File: src/rtl/nand3x2_pkg.sv
// Shared types and constants for the 2-lane, 3-input NAND array tester.
package nand3x2_pkg;

    localparam int VEC_W = 6;
    localparam int NVEC  = 64;

    typedef enum logic [1:0] {
        ST_IDLE,
        ST_SETTLE,
        ST_CHECK,
        ST_DONE
    } state_t;

    typedef struct packed {
        logic [1:0] i2;
        logic [1:0] i1;
        logic [1:0] i0;
    } lanes_t;

    // Vector bit pairs map low-to-high onto I0, I1, I2.
    function automatic lanes_t split_lanes(input logic [VEC_W-1:0] v);
        lanes_t l;
        l.i0 = v[1:0];
        l.i1 = v[3:2];
        l.i2 = v[5:4];
        return l;
    endfunction

endpackage

File: src/rtl/nand3x2_golden.sv
// Golden response of the array under test: per-lane 3-input NAND.
module nand3x2_golden (
    input  logic [1:0] i0,
    input  logic [1:0] i1,
    input  logic [1:0] i2,
    output logic [1:0] golden
);

    assign golden = ~(i0 & i1 & i2);

endmodule

File: src/rtl/nand3x2_tester.sv
// Exhaustive stimulus/response sequencer for a 2-lane 3-input NAND array.
module nand3x2_tester
    import nand3x2_pkg::*;
#(
    parameter int SETTLE = 2,
    parameter int ERR_W  = 7
) (
    input  logic             CLK,
    input  logic             ASYNCRESET,
    input  logic             start,
    output logic [1:0]       I0,
    output logic [1:0]       I1,
    output logic [1:0]       I2,
    input  logic [1:0]       O,
    output logic             busy,
    output logic             done,
    output logic             pass,
    output logic [ERR_W-1:0] err_count,
    output logic [5:0]       first_fail,
    output logic [1:0]       first_obs
);

    localparam int CNT_W = (SETTLE > 1) ? $clog2(SETTLE) : 1;
    localparam logic [CNT_W-1:0] SETTLE_LAST = CNT_W'(SETTLE - 1);
    localparam logic [VEC_W-1:0] LAST_V = VEC_W'(NVEC - 1);

    state_t           state;
    logic [VEC_W-1:0] v;
    logic [CNT_W-1:0] settle_cnt;
    logic             fail_seen;
    logic [1:0]       exp_val;
    lanes_t           lanes;

    assign lanes = split_lanes(v);
    assign I0    = lanes.i0;
    assign I1    = lanes.i1;
    assign I2    = lanes.i2;

    nand3x2_golden u_golden (
        .i0     (I0),
        .i1     (I1),
        .i2     (I2),
        .golden (exp_val)
    );

    assign busy = (state == ST_SETTLE) || (state == ST_CHECK);
    assign done = (state == ST_DONE);
    assign pass = done && (err_count == '0);

    always_ff @(posedge CLK or posedge ASYNCRESET) begin
        if (ASYNCRESET) begin
            state      <= ST_IDLE;
            v          <= '0;
            settle_cnt <= '0;
            err_count  <= '0;
            first_fail <= '0;
            first_obs  <= '0;
            fail_seen  <= 1'b0;
        end else begin
            case (state)
                ST_IDLE, ST_DONE: begin
                    if (start) begin
                        state      <= ST_SETTLE;
                        v          <= '0;
                        settle_cnt <= '0;
                        err_count  <= '0;
                        first_fail <= '0;
                        first_obs  <= '0;
                        fail_seen  <= 1'b0;
                    end
                end
                ST_SETTLE: begin
                    if (settle_cnt == SETTLE_LAST) begin
                        settle_cnt <= '0;
                        state      <= ST_CHECK;
                    end else begin
                        settle_cnt <= settle_cnt + CNT_W'(1);
                    end
                end
                ST_CHECK: begin
                    // O is compared at the edge that ends CHECK, so the final
                    // count is already settled when DONE is entered.
                    if (O != exp_val) begin
                        if (err_count != '1) begin
                            err_count <= err_count + ERR_W'(1);
                        end
                        if (!fail_seen) begin
                            first_fail <= v;
                            first_obs  <= O;
                            fail_seen  <= 1'b1;
                        end
                    end
                    if (v == LAST_V) begin
                        state <= ST_DONE;
                    end else begin
                        v     <= v + VEC_W'(1);
                        state <= ST_SETTLE;
                    end
                end
                default: state <= ST_IDLE;
            endcase
        end
    end

endmodule

File: config.mk
export PLATFORM = asap7
export DESIGN_NAME = nand3x2_tester
export DESIGN_NICKNAME = d
export VERILOG_FILES = /design/src/rtl/nand3x2_pkg.sv /design/src/rtl/nand3x2_golden.sv /design/src/rtl/nand3x2_tester.sv
export SDC_FILE = /design/constraint.sdc
export NUM_CORES = 1
export LEC_CHECK = 0
export BUFFER_PORTS_ARGS = -buffer_cell BUFx2_ASAP7_75t_R
export CORE_MARGIN = 1
export CORE_UTILIZATION = 55
export CORNER = TC
export CTS_CLUSTER_SIZE = 30
export DETAILED_ROUTE_END_ITERATION = 8
export HOLD_SLACK_MARGIN = 2.0
export PLACE_DENSITY = 0.84
export REMOVE_ABC_BUFFERS = 1
export SETUP_SLACK_MARGIN = 50.0
export SYNTH_ARGS = -nofsm -noshare
export SYNTH_HDL_FRONTEND = slang
export SYNTH_SLANG_ARGS = --single-unit
export TNS_END_PERCENT = 10
File: constraint.sdc
# times in ps, capacitances in fF
create_clock -name CLK -period 800 [get_ports CLK]
set_input_delay 0 -clock CLK [delete_from_list [all_inputs] [get_ports CLK]]
set_output_delay 0 -clock CLK [all_outputs]
set_load 5 [all_outputs]
* Word-level counts from Yosys, hierarchy flattened
Cells that the tools add are included.
W data, S select, Z words.
** Word-level totals
- Bits in registers :: 25
- Output and inout port bits :: 24
** Cells by class
- Add/subtract/negate cells :: 3
- Equal/unequal tests :: 12
- Mux-type cells :: 23
- Bitwise logic cells :: 3
- Reduce and logical (&&, ||, !) cells :: 13
** Operators by type and width (number)
- $mux W6 :: 4
- $pmux W6 S2 :: 2
- $mux W7 :: 3
- $pmux W7 S2 :: 1
- $mux W2 :: 6
- $ne A2 B2 Y1 const B :: 4
- $reduce_and A4 Y1 :: 2
- $add A7 B1 Y7 const B :: 1
- $logic_not A7 Y1 :: 1
- $ne A7 B7 Y1 const B :: 1
- $add A6 B1 Y6 const B :: 1
- $eq A6 B6 Y1 const B :: 1
- $pmux W2 S3 :: 1
- $reduce_and A3 Y1 :: 2
- $and A2 B2 Y2 :: 2
- $eq A2 B2 Y1 const B :: 2
- $ne A2 B1 Y1 const B :: 2
- $pmux W1 S2 :: 2
- $pmux W2 S2 :: 1
- $reduce_and A2 Y1 :: 2
- $reduce_bool A2 Y1 :: 2
- $mux W1 :: 3
- $eq A2 B1 Y1 const B :: 1
- $logic_not A2 Y1 :: 1
- 6 further kinds :: 6

* Logic depth before layout (Yosys ltp)
Gate-level depths: netlist of the first run.
- Depth in word-level cells :: 6
- Mapped depth :: 7
- Gate-level depth less buffers :: 5

* By module
From an unflattened synthesis of the first run, not the netlist that was laid out.
** Unflattened totals
- Cells, all modules :: 151
- Area, all modules :: 21.141 um^2
** Modules (own cells, without submodules)
- nand3x2_tester :: times used 1, cells each 149, area each 20.558 um^2, seq. area each 9.477 um^2
- nand3x2_golden :: times used 1, cells each 2, area each 0.583 um^2, seq. area each 0.000 um^2

* Least setup slack after synthesis of the first run
OpenSTA, ideal clock, no wires.
- Kind :: reg2reg
- Start :: reg v[1], in the netlist lanes[1]
- End :: reg first_fail[0]
- Setup time :: 27.7 ps
- Arrival :: 246.8 ps
- Required time :: 772.3 ps
- Path slack :: 525.5 ps
- Stages on the path, launching flop included :: 8
- Buffers on the path :: 2
- Period minus slack after synthesis :: 274.5 ps
- Cells stage by stage :: DFFASRHQNx1 BUFx6f OR3x1 XNOR2x2 OA21x2 OA22x2 BUFx6f OAI22x1
** Between the ends
- Cells in the longest elaborated chain, start to end :: 6
** RTL lines
- start: declaration :: line nand3x2_tester.sv:28 : logic [VEC_W-1:0] v;
- start signal: assignment :: line nand3x2_tester.sv:96 : v <= v + VEC_W'(1);
- $and A2 B2 Y2 (2 in a row) :: line nand3x2_golden.sv:9 : assign golden = ~(i0 & i1 & i2);
- $not A2 Y2 :: line nand3x2_golden.sv:9
- $ne A2 B2 Y1 :: line nand3x2_tester.sv:83 : if (O != exp_val) begin
- $ne A2 B1 Y1 (no line)
- $reduce_and A4 Y1 (no line)
- end signal: assignment :: line nand3x2_tester.sv:88 : first_fail <= v;
- end: declaration :: line nand3x2_tester.sv:19 : output logic [5:0] first_fail,
No other way between the ends.
A chain may end at the register's enable or synchronous reset.

* Worst setup path in the final report of the first run
- Start :: reg v[0], in the netlist lanes[0]
- End :: reg first_obs[0]
** Between the ends
- Cells in the longest elaborated chain, start to end :: 6
** RTL lines
- $and A2 B2 Y2 (2 in a row) :: line nand3x2_golden.sv:9
- $not A2 Y2 :: line nand3x2_golden.sv:9
- $ne A2 B2 Y1 :: line nand3x2_tester.sv:83
- $ne A2 B1 Y1 (no line)
- $reduce_and A4 Y1 (no line)
- end signal: assignment :: line nand3x2_tester.sv:57 : first_obs <= '0;
- end signal: assignment :: line nand3x2_tester.sv:68 : first_obs <= '0;
- end signal: assignment :: line nand3x2_tester.sv:89 : first_obs <= O;
- end: declaration :: line nand3x2_tester.sv:20 : output logic [1:0] first_obs
No other way between the ends.

==> results of run 1 <==
-- cell families (layout without fill, tap and decap cells) --
kind of cell	after synthesis	after routing	synth area share [%]
other	1	25	0.208
XOR/XNOR	3	3	2.29
AND/OR/NAND/NOR	51	51	22.5
adder cells (fa/ha/maj)	1	1	0.625
AO/OA/AOI/OAI	34	34	19.0
buffers and inverters	38	68	10.1
flip-flops	25	25	45.2
-- repair_timing --
action	4_1_cts	5_1_grt
hold endpoints to repair	35	0
endpoints found under the setup margin	0	0
hold buffers	6	0
-- worst max path at each step --
stage	endpoint	cells after the start	slack [ps]
5_1_grt	first_fail[5]	5	497
6_report	first_obs[0]	5	503
4_1_cts	first_obs[0]	5	504
3_3_place_gp	first_fail[4]	5	512
2_1_floorplan	first_fail[2]	5	519
3_5_place_dp	first_obs[0]	5	509
-- layout make-up --
class                           instances  area, um^2  share of cell area [%]
Sequential cell                        25        9.48                    37.5
Tie cell                               25        1.09                    4.33
Tap cell                               44        1.28                    5.08
Multi-Input combinational cell         89        9.33                    36.9
Timing Repair Buffer                   34        2.48                    9.81
Inverter                               30        1.31                    5.19
Clock buffer                            4       0.292                    1.15
-- metrics by stage --
stage / hold WS (ps) / std cells / area [um^2] / total power, uW
floorplan: 9.34 / 169 / 21.2 / 102
global placement: 29.8 / 241 / 24.5 / 115
detailed placement: 30.3 / 241 / 24.5 / 117
CTS: 2.00 / 251 / 25.3 / 132
global route: 2.43 / 251 / 25.3 / 136
finish: 2.95 / 251 / 25.3 / 132
-- sequential cells by signal, indices dropped and copies added (netlist names) --
| register | flops |
|---|---|
| fail_seen | 1 |
| err_count | 7 |
| first_obs | 2 |
| state | 2 |
| settle_cnt | 1 |
| lanes | 6 |
| first_fail | 6 |
-- power breakdown --
group | total [uW] | internal (uW) | switching, uW
sequential | 49.2 | 35.9 | 13.2
clock | 15.5 | 5.13 | 10.4
combinational | 67.8 | 25.1 | 42.6
-- cell usage in the layout, fill, tap and decap left out, drive strengths merged --
master / count
OA21: 4
OA33: 1
NOR2: 9
BUF: 38
OR3: 16
OAI22: 10
AND3: 8
XNOR2: 3
OAI21: 4
NAND2: 4
INV: 30
AND4: 2
OR4: 3
AO21: 9
DFFASRHQN: 25
OA22: 1
NOR3: 1
OA211: 3
MAJ: 1
OR2: 2
AND2: 4
AO32: 1
TIEHI: 25
AOI21: 1
AND5: 2
-- critical path, stage by stage (launching register included) --
cell         delay (ps)
DFFASRHQNx1          93
OR3x1                45
XNOR2x2              35
OA21x2               36
OA22x2               46
OAI22x1              20
-- routing by layer --
layer / vias to the layer above / global-route usage [%] / routed length [um]
M5: 0 / 2.47 / 14
M3: 97 / 15.3 / 202
M2: 850 / 15.6 / 140
M6: 0 / 0 / 0
M4: 19 / 1.92 / 33
M7: - / 0 / 0
M1: 597 / - / -
==> Implementation_results.wiki, run 1 <==
{| class="wikitable"
! Metric !! Value
|-
| Status || finished, final reports clean
|-
| Postcts setup bufs || 0
|-
| Reg clk slew, reported paths || 40 ps
|-
| Post-cts repair resize count || 0
|-
| Synthesized cell area || 21.0 um^2
|-
| Total wire length after detailed routing || 391 um
|-
| Cell with the most instances after synthesis || INVx1
|-
| Final weighted congestion in routability-driven placement || 0.516
|-
| Peak Freq || 3.37 GHz
|-
| Highest net fanout along the worst path || 8
|-
| Final critical delay including setup and external delays || 297 ps
|-
| Maximum number of buffers from clock root to sink || 2
|-
| Classification of the worst setup path || reg -> reg
|-
| Dominant register cell in the synthesized netlist || DFFASRHQNx1
|-
| Worst Path Required || 829 ps
|-
| Most numerous cell types in the synthesized netlist || 30 x INVx1, 25 x DFFASRHQNx1, 16 x OR3x1, 10 x OAI22x1
|-
| Cell taking the most area after synthesis || DFFASRHQNx1
|-
| Clock Root Buffer || BUFx2
|-
| Count of final max-slew check failures || 0
|-
| Count of pins on the block boundary || 29
|-
| Destination of the worst hold path || settle_cnt
|-
| Maximum vdd ir drop || 1.63 mV
|-
| Detailed-route via count || 1563
|-
| FF-to-FF path depth || 5
|-
| Start point of the critical path || lanes[0]
|-
| Final total negative setup slack || 0 ps
|-
| Synthesized instance count || 153
|-
| DRC violations left || 0
|-
| Number of register bits inferred by synthesis || 25
|-
| Skew-Pair Late Insertion Delay || 48 ps
|-
| Setup clock skew after layout || 4.40 ps
|-
| Wire length of the first global-routing pass || 630 um
|-
| Start point of the worst hold path || start
|-
| Worst-case headroom to the max-slew limit || 34.5%
|-
| Die extent in y || 8.18 um
|-
| Mean area per synthesized cell || 0.137 um^2
|-
| CTS tree || done
|-
| Final antenna-violating net count || 0
|-
| Count of yosys warnings during synthesis || 1
|-
| WP data arrival || 326 ps
|-
| Post-synth ARST share || 100%
|-
| Die footprint || 66.8 um^2
|-
| Detailed-placement wirelength estimate || 303 um
|-
| Number of core rows || 22
|-
| Worst setup slack for register-to-register paths || 503 ps
|-
| Cell types occupying the most area after synthesis || DFFASRHQNx1 45%, OAI22x1 6.9%, OR3x1 6.7%
|-
| Slew of the pin with the lowest slew margin || 210 ps
|-
| Number of failing hold endpoints at the final stage || 0
|-
| Type of element launching the critical path || register
|-
| Fraction of post-synthesis cell area in the top cell type by area || 45.2%
|-
| Count of routing violations after the opening detailed-route iteration || 41
|-
| Count of max-cap constraint violations || 0
|-
| TritonCTS Sinks || 25
|-
| Cell area power density || 5240 nW/um^2
|-
| Final critical-path setup slack || 503 ps
|-
| Count of cells along the worst hold path || 4
|-
| Vias/cell || 6.23
|-
| Area grow syn2layout || 20.4%
|-
| Synth unique cells || 28
|-
| Share of the clock period used by the worst path after layout || 37.1%
|-
| Aggregate global-route resource usage || 7.22%
|-
| Wirelength per Cell || 1.56 um
|-
| Share of synthesized area occupied by flip-flops and latches || 45.2%
|-
| Nets || 213
|-
| Placeable core region || 36.2 um^2
|-
| Leakage || 0.0179 uW
|-
| Fillcell total || 204
|-
| Antenna Diode Count || 0
|-
| Kind of path behind the tightest hold check || in -> reg
|-
| Endpoint of the most critical register-to-register path || first_obs[0]
|-
| Clock buffer count from CTS || 3
|-
| Worst-case setup slack after placement || 509 ps
|-
| Critical Path End Type || register
|-
| Share of post-route cells with drive strength above 1 || 28.0%
|-
| Horizontal die dimension || 8.18 um
|-
| Final Util || 69.7%
|-
| Final setup violation count || 0
|-
| Initial cell density of the core || 57.9%
|-
| Vias in the first global route || 1456
|-
| Largest net degree at the start of global routing || 26
|-
| Worst R2R Start || lanes[0]
|-
| Grt total ovfl || 0
|-
| Unrepaired setup endpoints after global routing || no
|-
| Quantity of I/O buffers inserted on ports || 28
|-
| Number of H-tree levels || 1
|-
| Iteration count of the initial detailed-routing pass || 3
|}
Power figures use the tool's default switching activity.
==> run 2: changes to the inputs <==
--- a/config.mk
+++ b/config.mk
@@ -7,12 +7,12 @@
 export LEC_CHECK = 0
 export BUFFER_PORTS_ARGS = -buffer_cell BUFx2_ASAP7_75t_R
 export CORE_MARGIN = 1
-export CORE_UTILIZATION = 55
+export CORE_UTILIZATION = 50
 export CORNER = TC
 export CTS_CLUSTER_SIZE = 30
 export DETAILED_ROUTE_END_ITERATION = 8
 export HOLD_SLACK_MARGIN = 2.0
-export PLACE_DENSITY = 0.84
+export PLACE_DENSITY = 0.81
 export REMOVE_ABC_BUFFERS = 1
 export SETUP_SLACK_MARGIN = 50.0
 export SYNTH_ARGS = -nofsm -noshare
==> constraint.sdc (replaced) <==
# times in ps, capacitances in fF
create_clock -name CLK -period 260 [get_ports CLK]
set_input_delay 0 -clock CLK [delete_from_list [all_inputs] [get_ports CLK]]
set_output_delay 0 -clock CLK [all_outputs]
set_load 5 [all_outputs]
==> Implementation_results.wiki, run 2 (synthesis results as in run 1) <==
{| class="wikitable"
! Metric !! Value
|-
| Critical Path End Type || register
|-
| Final critical-path setup slack || 2.35 ps
|-
| Iteration count of the initial detailed-routing pass || 2
|-
| Nets || 246
|-
| Top library cells by usage in the layout, fill and taps aside || 36 x BUFx2, 30 x BUFx3, 27 x INVx1, 25 x DFFASRHQNx1, 25 x TIEHIx1
|-
| Quantity of I/O buffers inserted on ports || 28
|-
| TritonCTS Sinks || 25
|-
| Number of failing hold endpoints at the final stage || 0
|-
| Classification of the worst setup path || reg -> reg
|-
| Area grow syn2layout || 36.5%
|-
| Worst setup slack for register-to-register paths || 2 ps
|-
| Highest net fanout along the worst path || 8
|-
| Vias/cell || 6.22
|-
| Number of core rows || 23
|-
| Count of pins on the block boundary || 29
|-
| Aggregate global-route resource usage || 7.98%
|-
| CTS tree || done
|-
| Count of final max-slew check failures || 0
|-
| Initial cell density of the core || 52.6%
|-
| Length of routed M4 wiring || 43 um
|-
| Commonest non-fill, non-tap cell in the layout || BUFx2
|-
| Share of the clock period used by the worst path after layout || 99.1%
|-
| Count of max-cap constraint violations || 0
|-
| Worst R2R Start || lanes[1]
|-
| DRC violations left || 0
|-
| Final critical delay including setup and external delays || 258 ps
|-
| Total chip power || 468 uW
|-
| Kind of path behind the tightest hold check || in -> async
|-
| Final antenna-violating net count || 0
|-
| Cell area power density || 16300 nW/um^2
|-
| Stages on worst setup path || 5
|-
| Fillcell total || 199
|-
| Total wire length after detailed routing || 442 um
|-
| Detailed-routed wire length on M3 || 233 um
|-
| Number of H-tree levels || 1
|-
| Cell type of the slowest stage on the worst timing path || DFFASRHQNx1
|-
| Largest net degree at the start of global routing || 26
|-
| Horizontal die dimension || 8.48 um
|-
| Setup clock skew after layout || 5.01 ps
|-
| Endpoint of the most critical register-to-register path || first_fail[1]
|-
| Largest register FFs || 7
|-
| Detailed-route via count || 1780
|-
| Count of routing violations after the opening detailed-route iteration || 6
|-
| Slew of the pin with the lowest slew margin || 218 ps
|-
| Final weighted congestion in routability-driven placement || 0.484
|-
| Wirelength per Cell || 1.55 um
|-
| Wl on M2 || 146 um
|-
| Die extent in y || 8.48 um
|-
| Type of element launching the critical path || register
|-
| Antenna Diode Count || 0
|-
| FF-to-FF path depth || 5
|-
| Register containing the most flip-flops in the final layout || err_count
|-
| Peak Freq || 3.88 GHz
|-
| Maximum number of buffers from clock root to sink || 2
|-
| Share of post-route cells with drive strength above 1 || 40.0%
|-
| Worst Path Required || 293 ps
|-
| Worst-case setup slack after placement || 4.66 ps
|-
| Delay of the slowest critical-path stage || 71 ps
|-
| Wire length of the first global-routing pass || 719 um
|-
| Maximum vdd ir drop || 5.20 mV
|-
| Final setup violation count || 0
|-
| Clock Root Buffer || BUFx2
|-
| Kind of cell with the highest combined delay on the critical path || compound AO/OA/AOI/OAI gates
|-
| Detailed-placement wirelength estimate || 327 um
|-
| WP data arrival || 291 ps
|-
| Worst-case headroom to the max-slew limit || 31.9%
|-
| Die footprint || 71.9 um^2
|-
| CP Buf/Inv Count || 0
|-
| Skew-Pair Late Insertion Delay || 52 ps
|-
| Vias in the first global route || 1636
|-
| Clock buffer count from CTS || 3
|-
| Leakage || 0.0243 uW
|-
| Reg clk slew, reported paths || 47 ps
|-
| Placeable core region || 39.9 um^2
|-
| Status || finished, final reports clean
|-
| Grt total ovfl || 0
|-
| Cells along the critical path || OR3x1, XNOR2x2, OA21x2, OA22x2, OAI22x1
|-
| Unrepaired setup endpoints after global routing || yes
|}
==> run 2: cell types whose count changed in the layout (fill, tap and decap cells not counted), sizes merged <==
| cell | change |
|---|---|
| INV | +1 |
| BUF | +32 |
==> run 2: per-layer routing <==
metal | vias to the layer above | share of wire (%) | GRT usage, %
M7 | - | 0 | 0
M3 | 116 | 53 | 18.0
M4 | 21 | 9.7 | 1.85
M2 | 980 | 33 | 16.3
M5 | 0 | 4.1 | 2.56
M6 | 0 | 0 | 0
M1 | 663 | - | -
==> run 2: worst max-delay path by stage <==
stage / endpoint / from
after floorplan: first_fail[2] / lanes[0]
after global placement: lanes[4] / state[1]
after detailed placement: first_fail[4] / lanes[1]
after CTS: first_obs[0] / lanes[1]
after global routing: first_fail[3] / lanes[1]
final: first_fail[1] / lanes[1]
==> run 2: power by group <==
part	internal, uW	switching, uW
Combinational	118	162
Clock	14.0	37.9
Sequential	110	25.7
Total	243	225
==> run 2: through the flow <==
step                      cell area (um^2)  utilization, %  TNS, ps  hold slack, ps  std cells
after global placement                26.6            66.7        0            29.5        266
after CTS                             28.2            70.7        0            12.1        285
final                                 28.6            71.8        0            10.3        286
after global routing                  28.6            71.8    -32.8            11.6        286
after floorplan                       21.2               -     -223            9.34        169
after detailed placement              26.6            66.7        0            29.8        266
==> run 2: worst reg2reg max path, delay by kind of cell (launching register included) <==
| family | cells | stage delay [ps] |
|---|---|---|
| AOI/OAI and AO/OA | 3 | 97 |
| DFF | 1 | 71 |
| and+or+nand+nor | 1 | 38 |
| xor gates and xnor gates | 1 | 33 |
==> run 2: cell type report <==
cell class | instances | area, um^2 | area share (%)
inverters | 30 | 1.36 | 4.74
repair buffers | 67 | 5.55 | 19.4
clock buffers | 3 | 0.219 | 0.764
well taps | 46 | 1.34 | 4.68
tie cells | 25 | 1.09 | 3.82
clock inverters | 1 | 0.0875 | 0.305
flip-flops and latches | 25 | 9.48 | 33.1
multi-input cells | 89 | 9.51 | 33.2
==> run 2: timing repair <==
item / CTS / global route
endpoints found under the setup margin: 27 / 27
setup buffers: 5 / 1
gates cloned: 0 / 0
gates resized for setup: 3 / 11
hold buffers: 10 / 0
hold endpoints to repair: 35 / 0
pin swaps: 6 / 24
==> run 3: changes to the inputs <==
--- a/config.mk
+++ b/config.mk
@@ -6,6 +6,7 @@
 export NUM_CORES = 1
 export LEC_CHECK = 0
 export BUFFER_PORTS_ARGS = -buffer_cell BUFx2_ASAP7_75t_R
+export CORE_ASPECT_RATIO = 0.8
 export CORE_MARGIN = 1
 export CORE_UTILIZATION = 50
 export CORNER = TC
@@ -14,7 +15,6 @@
 export HOLD_SLACK_MARGIN = 2.0
 export PLACE_DENSITY = 0.81
 export REMOVE_ABC_BUFFERS = 1
-export SETUP_SLACK_MARGIN = 50.0
 export SYNTH_ARGS = -nofsm -noshare
 export SYNTH_HDL_FRONTEND = slang
 export SYNTH_SLANG_ARGS = --single-unit
==> Implementation_results.wiki, run 3 (synthesis results as in run 1) <==
{| class="wikitable"
! Metric !! Value
|-
| Count of pins on the block boundary || 29
|-
| Reg clk slew, reported paths || 42 ps
|-
| Largest register FFs || 7
|-
| Largest net degree at the start of global routing || 26
|-
| Worst R2R Start || state[0]
|-
| Classification of the worst setup path || reg -> reg
|-
| Nets || 244
|-
| Die extent in y || 7.79 um
|-
| Number of core rows || 21
|-
| DRC violations left || 0
|-
| Worst-case headroom to the max-slew limit || 33.5%
|-
| Setup clock skew after layout || 5.45 ps
|-
| Post-route cell area || 28.1 um^2
|-
| Clock Root Buffer || BUFx2
|-
| Skew-Pair Late Insertion Delay || 51 ps
|-
| Number of H-tree levels || 1
|-
| Total wire length after detailed routing || 422 um
|-
| Top library cells by usage in the layout, fill and taps aside || 40 x BUFx2, 29 x INVx1, 25 x DFFASRHQNx1, 25 x TIEHIx1, 25 x BUFx3
|-
| Leakage || 0.0235 uW
|-
| Count of final max-slew check failures || 0
|-
| Final antenna-violating net count || 0
|-
| Kind of path behind the tightest hold check || in -> reg
|-
| Wirelength per Cell || 1.51 um
|-
| TritonCTS Sinks || 25
|-
| Final Util || 69.1%
|-
| Initial cell density of the core || 51.5%
|-
| Placed standard-cell area || 26.4 um^2
|-
| Start point of the critical path || state[0]
|-
| Vias/cell || 6.14
|-
| Quantity of I/O buffers inserted on ports || 28
|-
| Detailed-route via count || 1719
|-
| Aggregate global-route resource usage || 7.22%
|-
| Critical Path End Type || register
|-
| Placeable core region || 40.7 um^2
|-
| Die footprint || 72.0 um^2
|-
| Unrepaired setup endpoints after global routing || yes
|-
| Detailed-placement wirelength estimate || 317 um
|-
| Slew of the pin with the lowest slew margin || 213 ps
|-
| Type of element launching the critical path || register
|-
| Area grow syn2layout || 34.1%
|-
| Antenna Diode Count || 0
|-
| WP data arrival || 293 ps
|-
| Cell area power density || 16300 nW/um^2
|-
| Final total negative setup slack || 0 ps
|-
| Peak Freq || 3.89 GHz
|-
| Final std cells w/o fill || 280
|-
| Share of the clock period used by the worst path after layout || 98.9%
|-
| Highest net fanout along the worst path || 8
|-
| Final critical delay including setup and external delays || 257 ps
|-
| Iteration count of the initial detailed-routing pass || 2
|-
| Maximum vdd ir drop || 5.66 mV
|-
| Count of routing violations after the opening detailed-route iteration || 17
|-
| Count of max-cap constraint violations || 0
|-
| Start point of the worst hold path || start
|-
| Final weighted congestion in routability-driven placement || 0.480
|-
| Vias in the first global route || 1458
|-
| Count of placed standard cells including taps || 260
|-
| Status || finished, final reports clean
|-
| Final setup violation count || 0
|-
| Share of post-route cells with drive strength above 1 || 37.8%
|-
| Maximum number of buffers from clock root to sink || 2
|-
| CTS tree || done
|-
| Grt total ovfl || 0
|-
| Number of failing hold endpoints at the final stage || 0
|-
| Wire length of the first global-routing pass || 666 um
|-
| Worst Path Required || 296 ps
|-
| Register containing the most flip-flops in the final layout || err_count
|-
| Commonest non-fill, non-tap cell in the layout || BUFx2
|-
| Horizontal die dimension || 9.24 um
|-
| Clock buffer count from CTS || 3
|}
## run 3: worst paths after layout
path / end / depth (start not counted) / slack (ps)
max in group asynchronous: settle_cnt / 3 / 209
min reg2reg: first_obs[0] / 1 / 55
max: err_count[4] / 5 / 3
min: state[0] / 4 / 5
max reg2reg: err_count[4] / 5 / 3
min in group asynchronous: err_count[2] / 3 / 12
## run 3: through the flow
stage / power [uW] / hold WS [ps] / worst slack (ps)
CTS: 446 / 3.38 / -0.164
global placement: 388 / 30.6 / 7.23
floorplan: 315 / 9.34 / -20.5
detailed placement: 391 / 31.0 / 3.85
global route: 475 / 2.03 / -5.12
finish: 460 / 4.77 / 2.85
## run 3: final cells by class
type | count | area, um^2
Fill cell | 229 | 12.6
Sequential cell | 25 | 9.48
Multi-Input combinational cell | 89 | 9.39
Timing Repair Buffer | 65 | 5.32
Inverter | 30 | 1.33
Tap cell | 42 | 1.22
Tie cell | 25 | 1.09
Clock buffer | 3 | 0.219
Clock inverter | 1 | 0.0875
## run 3: what timing repair did
item | CTS | global route
pin swaps | 2 | 14
endpoints found under the setup margin | 3 | 14
setup buffers | 1 | 6
hold endpoints to repair | 35 | 0
resized for setup | 2 | 0
hold buffers | 9 | 0
## run 3: worst max-delay path, stage by stage (launching register included)
cell,delay [ps]
DFFASRHQNx1,83
BUFx6f,31
OA211x2,40
OA33x2,53
NOR2x1,15
OR3x1,18
## run 3: per-layer routing
metal / share of wire (%) / routed length [um] / GRT usage [%]
M2: 36 / 154 / 16.4
M5: 4.3 / 18 / 2.59
M4: 11 / 46 / 1.74
M6: 0 / 0 / 0
M3: 48 / 203 / 14.6
M7: 0 / 0 / 0
## run 3: report_power, final
group / switching (uW) / internal, uW / leakage [uW]
Combinational: 160 / 118 / 0.0195
Clock: 34.7 / 13.9 / 0.000307
Sequential: 22.6 / 110 / 0.00369
